===== src/rtl/controller_input_conditioner.sv =====
// Conditions the raw DE1-SoC push-buttons and slide switches into a clean NES button byte.
// Each input is normalised to 1 = pressed, synchronised, and debounced. Opposing D-pad
// directions are masked, and a strobe-latched snapshot follows $4016 semantics.
module controller_input_conditioner #(
    parameter int unsigned DEBOUNCE_CYCLES = 500000,
    parameter int unsigned CNT_W           = 20,
    parameter bit          KEY_ACTIVE_LOW  = 1'b1,
    parameter bit          DPAD_LOCKOUT    = 1'b1
) (
    input  logic       clk,
    input  logic       reset,
    input  logic [9:0] BOARD_SW,
    input  logic [3:0] BOARD_KEY,
    input  logic       latch,
    output logic [7:0] buttons,
    output logic [7:0] snapshot,
    output logic       changed
);

    localparam logic [CNT_W-1:0] CNT_LAST = CNT_W'(DEBOUNCE_CYCLES - 1);

    logic [3:0]       key_norm;
    logic [7:0]       raw;
    logic [7:0]       sync1_q, sync2_q;
    logic [7:0]       stable_q, stable_d;
    logic [CNT_W-1:0] cnt_q [8];
    logic [CNT_W-1:0] cnt_d [8];
    logic [7:0]       prev_q;
    logic             changed_q;
    logic [7:0]       snapshot_q;
    logic             unused_sw;

    // The upper switches are not mapped to any button.
    assign unused_sw = ^BOARD_SW[9:4];

    // Normalise polarity and place each pin at its NES button position.
    always_comb begin
        key_norm = KEY_ACTIVE_LOW ? ~BOARD_KEY : BOARD_KEY;
        raw = {BOARD_SW[0], BOARD_SW[3], BOARD_SW[1], BOARD_SW[2],
               key_norm[1], key_norm[0], key_norm[3], key_norm[2]};
    end

    // Two-flop synchroniser per bit; resets to released.
    always_ff @(posedge clk or posedge reset) begin
        if (reset) begin
            sync1_q <= 8'h00;
            sync2_q <= 8'h00;
        end else begin
            sync1_q <= raw;
            sync2_q <= sync1_q;
        end
    end

    // Per-bit debounce: a new level needs DEBOUNCE_CYCLES consecutive mismatches.
    always_comb begin
        stable_d = stable_q;
        for (int i = 0; i < 8; i++) begin
            cnt_d[i] = cnt_q[i];
            if (sync2_q[i] == stable_q[i]) begin
                cnt_d[i] = '0;
            end else if (cnt_q[i] == CNT_LAST) begin
                stable_d[i] = sync2_q[i];
                cnt_d[i]    = '0;
            end else begin
                cnt_d[i] = cnt_q[i] + CNT_W'(1);
            end
        end
    end

    // Debounce state registers.
    always_ff @(posedge clk or posedge reset) begin
        if (reset) begin
            stable_q <= 8'h00;
            for (int i = 0; i < 8; i++) begin
                cnt_q[i] <= '0;
            end
        end else begin
            stable_q <= stable_d;
            for (int i = 0; i < 8; i++) begin
                cnt_q[i] <= cnt_d[i];
            end
        end
    end

    // D-pad lockout: opposing directions held together read as neither.
    always_comb begin
        buttons = stable_q;
        if (DPAD_LOCKOUT) begin
            if (stable_q[4] && stable_q[5]) begin
                buttons[5:4] = 2'b00;
            end
            if (stable_q[6] && stable_q[7]) begin
                buttons[7:6] = 2'b00;
            end
        end
    end

    // Change detect against the previous cycle's button byte.
    always_ff @(posedge clk or posedge reset) begin
        if (reset) begin
            prev_q    <= 8'h00;
            changed_q <= 1'b0;
        end else begin
            prev_q    <= buttons;
            changed_q <= (buttons != prev_q);
        end
    end

    // Strobe capture: reloads every cycle while latch is high, holds otherwise.
    always_ff @(posedge clk or posedge reset) begin
        if (reset) begin
            snapshot_q <= 8'h00;
        end else if (latch) begin
            snapshot_q <= buttons;
        end
    end

    assign snapshot = snapshot_q;
    assign changed  = changed_q;

endmodule


===== config.mk =====
export PLATFORM = asap7
export DESIGN_NAME = controller_input_conditioner
export DESIGN_NICKNAME = d
export VERILOG_FILES = /design/src/rtl/controller_input_conditioner.sv
export SDC_FILE = /design/constraint.sdc
export NUM_CORES = 1
export LEC_CHECK = 0
export BUFFER_PORTS_ARGS = -buffer_cell BUFx4_ASAP7_75t_R
export CORE_MARGIN = 2.5
export CORE_UTILIZATION = 45
export CORNER = BC
export CTS_CLUSTER_DIAMETER = 50
export DETAILED_ROUTE_END_ITERATION = 6
export PLACE_DENSITY = 0.74
export SYNTH_ARGS = -nofsm -noshare
export SYNTH_HDL_FRONTEND = slang
export SYNTH_SLANG_ARGS = --single-unit
export TNS_END_PERCENT = 30

===== constraint.sdc =====
# times in ps, capacitances in fF
create_clock -name clk -period 540 [get_ports clk]
set_input_delay 108 -clock clk [delete_from_list [all_inputs] [get_ports clk]]
set_output_delay 108 -clock clk [all_outputs]
set_load 5 [all_outputs]

==> results of run 1 <==
synthesized netlist by cell type:
cell type,count,area share (%)
DFFASRHQNx1,201,51
INVx1,82,2.4
AND3x1,81,4.7
NAND2x1,62,3.6
OR3x1,61,3.6
OAI21x1,51,4.0
AND2x2,41,2.4
OR4x1,41,2.8
BUFx2,32,1.6
NOR2x1,30,1.8
OR2x2,30,1.8
XOR2x2,30,3.2
AND4x1,24,1.6
OR5x1,23,1.8
OA211x2,18,1.4
NOR3x1,17,1.8
XNOR2x2,17,1.8
AO31x2,16,2.5
OA21x2,11,0.75
BUFx3,10,0.58
OA31x2,10,1.5
AO21x1,9,0.53
AND5x1,6,0.47
AOI211x1,6,0.70
AOI21x1,5,0.39
NAND3x1,3,0.32
AND3x2,2,0.14
BUFx6f,2,0.19
OAI22x1,2,0.19
OR2x4,2,0.16
OR3x4,2,0.18
OR4x2,2,0.16
AO33x2,1,0.097
OR3x2,1,0.068
TIEHIx1,1,0.029
kinds of logic (layout without fill, tap and decap cells):
family                 after synthesis  in the layout  share of synthesized area (%)
other                                1            201                        0.02921
AO/OA/AOI/OAI                      129            129                          11.99
AND/OR/NAND/NOR                    428            428                          27.34
flip-flops                         201            201                          50.88
buffers and inverters              126            148                          4.732
XOR/XNOR                            47             47                          5.034
flip-flops by register name, indices dropped and copies added (netlist names):
register  count
cnt_q       160
prev_q        8
snapshot      8
stable_q      8
sync1_q       8
sync2_q       8
changed       1
through the flow:
step	worst slack (ps)	hold slack [ps]	std cells	area (µm²)
finish	235.2	30.16	1286	167.6
global route	223.2	31.67	1286	167.6
CTS	231.9	31.05	1286	167.6
detailed placement	294.0	31.45	1249	161.9
global placement	297.2	31.31	1249	161.9
floorplan	51.79	30.83	1132	158.5
worst max-delay path: cells and delay by family (launching register included):
kind          cells  cell delay (ps)
buf+inv           2               47
simple gates      1               19
flops             1               56
per-layer routing:
| metal | up-vias | global-route usage (%) |
|---|---|---|
| M1 | 3471 | - |
| M7 | - | 0 |
| M6 | 0 | 0 |
| M3 | 390 | 10.68 |
| M5 | 0 | 1.350 |
| M4 | 59 | 1.334 |
| M2 | 5294 | 12.53 |
power by group through the flow:
| stage | Sequential, µW | Clock, µW | Combinational, µW |
|---|---|---|---|
| after floorplan | 352 | 0 | 51.1 |
| after global placement | 352 | 0 | 59.2 |
| after detailed placement | 352 | 0 | 59.5 |
| after CTS | 345 | 460 | 59.6 |
| after global routing | 345 | 480 | 64.0 |
| final | 345 | 453 | 59.7 |
worst paths after layout:
| check | endpoint | slack [ps] | cells past startpoint |
|---|---|---|---|
| worst max-delay path | buttons[5] | 235 | 3 |
| max in group asynchronous | cnt_q[89] | 374 | 3 |
| worst min register to register | sync2_q[5] | 30 | 1 |
| worst max register to register | cnt_q[32] | 307 | 4 |
| worst min-delay path | sync2_q[5] | 30 | 1 |
| min in group asynchronous | cnt_q[46] | 66 | 2 |
final cells by class:
cell class                 count  share of cell area [%]
inverter                      82                   2.157
tie                          201                   5.245
multi-input combinational    604                   39.63
tap                          132                   2.296
sequential                   201                   45.46
clock buffer                  37                   3.401
timing repair buffer          29                   1.818
placed cells by master, fill, tap and decap left out, drive strengths merged, types with 18 or more instances in the layout:
cell       netlist  routed
AND2            41      41
AND3            83      83
AND4            24      24
BUF             44      66
DFFASRHQN      201     201
INV             82      82
NAND2           62      62
NOR2            30      30
OA211           18      18
OAI21           51      51
OR2             32      32
OR3             64      64
OR4             43      43
OR5             23      23
TIEHI            1     201
XOR2            30      30
==> qor.yml, run 1 <==
port_buffers: 27
clkPwrFrac_pct: 52.8
multiInputGateArea_um2: 66.43
syn-cell-area_um2: 149.8
dieArea_um2: 540.2
ant_nets: 0
finalCritPeriodShare_pct: 56.45
critical_path_arrival_ps: 197
rr_startpoint: "cnt_q[20]"
drive_above_1_share_pct: 21.66
gp_congestion: 0.5296
row_count: 66
clkSinkCount: 201
path_cells: "INVx1 > NOR2x1 > BUFx4"
final-setup-viol-count: 0
p_leak_uw: 0.07208
power_uw: 857.8
htree_levels: 1
synth_cell_types: 35
power_frac_comb_pct: 7.0
rsz0062_at_grt: "false"
die_w_um: 23.24
hold_path_class: "reg -> reg"
vias_per_cell: 7.165
antenna_cells: 0
cts_tree: "done"
slew_violations: 0
status: "finished clean"
cellPowerDensity_nw_per_um2: 5117
core_area_um2: 324.3
cts_resized: 0
ctsHoldBuffers: 0
start_util_pct: 46.18
dr_wl_m4_um: 170
postCtsSetupBuffers: 0
grt_overflow_total: 0
clock_path_buffers: 3
peakVddDrop_mv: 1.779
cts_buffers: 24
grt_max_degree: 76
worstMarginPinSlew_ps: 221.2
critPathMaxStageDelay_ps: 56
drc: 0
clock_latency_ps: 72
critical_path_required_ps: 432
wl_m3_um: 1208
syn_area_per_cell_um2: 0.1607
crit_type: "reg -> out"
critPathLaunch: "stable_q[4]"
fmax_mhz: 3280
ff_latch_area_um2: 76.20
first_global_vias: 8426
slew_headroom_pct: 30.87
die_h_um: 23.24
highest_layer: "M5"
p_sw_share_pct: 27.79
grt_pass1_wl_um: 3972
fillCellCount: 1591
io_pins: 34
hp-start: "sync1_q[5]"
vias: 9214
hold_viol_final: 0
first_iter_violations: 286
critPathMaxFanout: 4
grt_usage_pct: 5.324
clk_pin_slew_ps: 12
post-route-min-period_ps: 304.8
dpl.hpwl_um: 1664
seq_area_frac_synth_pct: 50.88
max_cap_violations: 0
yosysWarnings: 1
seqPwrFrac_pct: 40.2
tns_ps: 0
wire_per_inst_um: 1.872
critPathCaptureType: "primary output"
internal_power_uw: 619.3
postSynthCellCount: 932
critPathLaunchType: "flop"
dr.pass1.iters: 4
synthToLayoutAreaGrowth_pct: 11.94
synth-seq-cells: 201
p_switching_uw: 238.4
post-route-util_pct: 51.69
wl_um: 2407
crit_slowest_cell: "DFFASRHQNx1"
wirelength_m2_um: 945
fin_nets: 1160
final.setup_skew_ps: 5.584
clockRootBuffer: "BUFx4"
No activity file was read; power rests on OpenSTA's default activity.
==> run 2, diff against run 1 <==
- clock period: 540 -> 310 ps (I/O delays scaled with it)
==> qor.yml, run 2 (synthesis results as in run 1) <==
wl_um: 2422  # +0.62%
synthToLayoutAreaGrowth_pct: 12.83
die_w_um: 23.24  # unchanged
critPathBufInv: 2  # unchanged
cts_tree: "done"
hold_path_class: "in -> async"
fmax_mhz: 3879
die_h_um: 23.24  # unchanged
clock_latency_ps: 71  # about the same
port_buffers: 27  # unchanged
crit_type: "reg -> out"
dpl.hpwl_um: 1691  # +1.7%
postPlaceCellArea_um2: 162.3  # +0.21%
post-route-util_pct: 52.10  # +0.41 points
io_pins: 34  # unchanged
peakVddDrop_mv: 3.456  # +94%
ctsHoldBuffers: 8  # +8
top_register: "cnt_q"
critPathMaxStageDelay_ps: 57  # about the same
grt_pass1_wl_um: 4040  # +1.7%
dieArea_um2: 540.2  # unchanged
final-setup-viol-count: 0  # unchanged
cts_resized: 0  # unchanged
slew_headroom_pct: 38.27  # +7.4 points
p_leak_uw: 0.07302  # +1.3%
critPathLaunch: "stable_q[4]"
core_area_um2: 324.3  # unchanged
critPathMaxFanout: 4  # unchanged
first_global_vias: 8563  # +1.6%
gp_congestion: 0.5467  # +3.2%
final.setup_skew_ps: 5.220  # -0.3645 ps
first_iter_violations: 253  # -12%
rsz0062_at_grt: "false"
ant_nets: 0  # unchanged
cellPowerDensity_nw_per_um2: 9075  # +77%
crit_slowest_cell: "DFFASRHQNx1"
dp_slack_ps: 81.97  # -212.1 ps
critical_path_required_ps: 248  # -184 ps
vias_per_cell: 7.130  # -0.49%
final_cell_mix: "201 x DFFASRHQNx1, 201 x TIEHIx1, 81 x INVx1, 81 x AND3x1, 62 x NAND2x1"
critPathCaptureType: "primary output"
fin_nets: 1171  # +0.95%
status: "finished clean"
row_count: 66  # unchanged
grt_max_degree: 60  # -21%
drc: 0  # unchanged
antenna_cells: 0  # unchanged
tns_ps: 0  # unchanged
dr.pass1.iters: 4  # unchanged
power_uw: 1533  # +79%
start_util_pct: 46.18  # unchanged
post-route-cell-area_um2: 169.0  # +0.80%
path_cells: "INVx1 > NOR2x1 > BUFx4"
critPathLaunchType: "flop"
clockRootBuffer: "BUFx4"
wire_per_inst_um: 1.862  # -0.54%
max_cap_violations: 0  # unchanged
fin_ws_ps: 52.22  # -182.9 ps
slew_violations: 0  # unchanged
clock_path_buffers: 3  # unchanged
cts_buffers: 24  # unchanged
worstMarginPinSlew_ps: 197.5  # -23.66 ps
clkSinkCount: 201  # unchanged
rr_startpoint: "cnt_q[20]"
hold_viol_final: 0  # unchanged
vias: 9276  # +0.67%
critical_path_arrival_ps: 196  # about the same
post-route-min-period_ps: 257.8
drive_above_1_share_pct: 22.67  # +1.0 points
finalCritPeriodShare_pct: 83.16
postCtsSetupBuffers: 0  # unchanged
grt_usage_pct: 5.349  # +0.025 points
clk_pin_slew_ps: 12  # about the same
htree_levels: 1  # unchanged
grt_overflow_total: 0  # unchanged
largest_reg_flops: 160  # unchanged
crit_family: "flip-flops"
run 2: final cells by class:
cell class / instances / area (µm²)
fillers: 1600 / 155.3
flip-flops and latches: 201 / 76.20
multi-input cells: 604 / 66.43
tie cells: 201 / 8.792
clock buffers: 40 / 6.022
repair buffers: 40 / 3.951
well taps: 132 / 3.849
inverters: 82 / 3.630
clock inverters: 1 / 0.1021
run 2: worst paths after layout:
check | slack, ps | depth (start not counted) | to
max in group asynchronous | 186 | 3 | cnt_q[104]
worst min-delay path | 0.04 | 2 | sync1_q[5]
worst max register to register | 80 | 4 | cnt_q[32]
min in group clk | 6 | 2 | sync1_q[7]
worst max-delay path | 52 | 3 | buttons[5]
worst min register to register | 30 | 1 | sync2_q[1]
run 2: where the power goes:
part,switching (µW),internal (µW),leakage [µW],total (µW)
clock,339,485,0.00515,825
sequential,16.9,584,0.0205,601
combinational,70.9,37.2,0.0474,108
run 2: per-stage QoR:
step	hold WS (ps)	cells
6_report	0.04430	1301
5_1_grt	2.313	1301
3_5_place_dp	31.05	1252
2_1_floorplan	30.83	1132
3_3_place_gp	31.31	1252
4_1_cts	3.603	1301
run 2: worst register-to-register path, stage delays in order, from the launching register on:
cell	delay, ps
DFFASRHQNx1	54
OR5x1	55
OR4x2	61
XOR2x2	33
AND2x2	14
run 2: per-layer routing:
metal | GRT usage, % | up-vias | routed length, µm
M1 | - | 3497 | -
M7 | 0 | - | 0
M2 | 12.98 | 5318 | 977
M4 | 1.341 | 47 | 189
M5 | 0.9720 | 0 | 61
M6 | 0 | 0 | 0
M3 | 10.69 | 414 | 1193
==> run 3, diff against run 2 <==
- clock period: 310 -> 240 ps (I/O delays scaled with it)
==> qor.yml, run 3 (synthesis results as in run 1) <==
status: "finished clean"
reg2reg_depth: 4  # unchanged
ant_nets: 0  # unchanged
clk_pin_slew_ps: 12  # about the same
fin_cells: 1321  # +1.5%
rsz0062_at_grt: "false"
dpl.hpwl_um: 1702  # +0.64%
fin_nets: 1194  # +2.0%
top_register: "cnt_q"
grt_usage_pct: 5.306  # -0.043 points
dr.pass1.iters: 4  # unchanged
worstMarginPinSlew_ps: 111.4  # -86.11 ps
final.setup_skew_ps: 5.017  # -0.2024 ps
tns_ps: 0  # unchanged
first_global_vias: 8579  # +0.19%
die_w_um: 23.24  # unchanged
core_area_um2: 324.3  # unchanged
hold_path_class: "in -> reg"
clkSinkCount: 201  # unchanged
critical_path_required_ps: 192  # -56 ps
hp-start: "BOARD_SW[2]"
critPathLaunchType: "flop"
first_iter_violations: 201  # -21%
finalCritPeriodShare_pct: 95.54
die_h_um: 23.24  # unchanged
r2r_setup_slack_ps: 26  # -54 ps
cts_buffers: 23  # -4.2%
antenna_cells: 0  # unchanged
slew_violations: 0  # unchanged
wire_per_inst_um: 1.825  # -2.0%
largest_reg_flops: 160  # unchanged
vias: 9301  # +0.27%
start_util_pct: 46.18  # unchanged
whs_ps: 6.271  # +6.226 ps
post-route-min-period_ps: 229.3
critPathMaxFanout: 5  # +1
fmax_mhz: 4361
wl_um: 2411  # -0.45%
clock_latency_ps: 70  # about the same
drive_above_1_share_pct: 24.14  # +1.5 points
port_buffers: 27  # unchanged
vias_per_cell: 7.041  # -1.2%
crit_type: "reg -> out"
placed_cells: 1264  # +0.96%
clockRootBuffer: "BUFx4"
whs_endpoint: "sync1_q[4]"
io_pins: 34  # unchanged
p_leak_uw: 0.07515  # +2.9%
htree_levels: 1  # unchanged
critical_path_arrival_ps: 181  # -14 ps
grt_max_degree: 50  # -17%
grt_overflow_total: 0  # unchanged
max_cap_violations: 0  # unchanged
final_cell_mix: "201 x DFFASRHQNx1, 201 x TIEHIx1, 81 x AND3x1"
rr_endpoint: "cnt_q[157]"
grt_pass1_wl_um: 4000  # -0.99%
min_path_cells: 3
peakVddDrop_mv: 3.812  # +10%
clock_path_buffers: 3  # unchanged
cellPowerDensity_nw_per_um2: 11040  # +22%
gp_congestion: 0.5622  # +2.8%
synthToLayoutAreaGrowth_pct: 13.79
final-setup-viol-count: 0  # unchanged
dieArea_um2: 540.2  # unchanged
slew_headroom_pct: 65.18  # +27 points
rr_startpoint: "cnt_q[140]"
critPathCaptureType: "primary output"
row_count: 66  # unchanged
hold_viol_final: 0  # unchanged
drc: 0  # unchanged
cts_tree: "done"
[run 3: cell count changes in the layout (fill, tap and decap cells not counted), moves of 2 or more]
cell | before | now
BUFx2 | 16 | 26
BUFx3 | 2 | 15
BUFx6f | 3 | 5
BUFx8 | 28 | 25
[run 3: how the worst max path moves through the flow]
stage,slack [ps],end,startpoint
2_1_floorplan,7,changed,reset
3_3_place_gp,33,cnt_q[153],cnt_q[140]
3_5_place_dp,31,cnt_q[157],cnt_q[140]
4_1_cts,0.2,buttons[5],stable_q[5]
5_1_grt,2,buttons[5],stable_q[4]
6_report,11,buttons[7],stable_q[6]
[run 3: metrics by stage]
stage	area [µm²]	utilization [%]	power [µW]	worst slack (ps)
2_1_floorplan	158.5	-	906.1	6.552
3_3_place_gp	163.4	50.40	929.3	33.41
3_5_place_dp	163.4	50.40	930.6	30.85
4_1_cts	170.1	52.47	1896	0.1761
5_1_grt	170.4	52.54	1946	2.170
6_report	170.4	52.54	1881	10.71
[run 3: worst max-delay path: stages, from the launching register on]
cell	delay [ps]
DFFASRHQNx1	62
AND2x4	26
BUFx4	23
[run 3: layer usage]
metal	track usage [%]	wire, µm	part of all wire [%]	up-vias
M2	12.77	954	40	5286
M4	1.305	197	8.2	51
M3	10.73	1196	50	424
M5	0.9423	62	2.6	0
M6	0	0	0	0
M7	0	0	0	-
M1	-	-	-	3540
[run 3: final cells by class]
class	count	area, µm²
fillers	1593	153.9
flip-flops and latches	201	76.20
multi-input cells	604	66.54
tie cells	201	8.792
repair buffers	64	6.036
clock buffers	37	5.336
well taps	132	3.849
inverters	82	3.645
[run 3: report_power, final]
group	switching [µW]	leakage [µW]	total, µW	internal, µW
logic	93.2	0.0502	145	52.0
clock network	416	0.00442	961	545
registers	21.4	0.0205	775	754
total	530	0.0751	1880	1350
[run 3: what timing repair did]
item                       4_1_cts  5_1_grt
hold buffers                    17        0
setup buffers                    1        2
resized for setup                1        2
setup endpoints to repair        3        4
cloned                           0        0
hold endpoints to repair        10        0
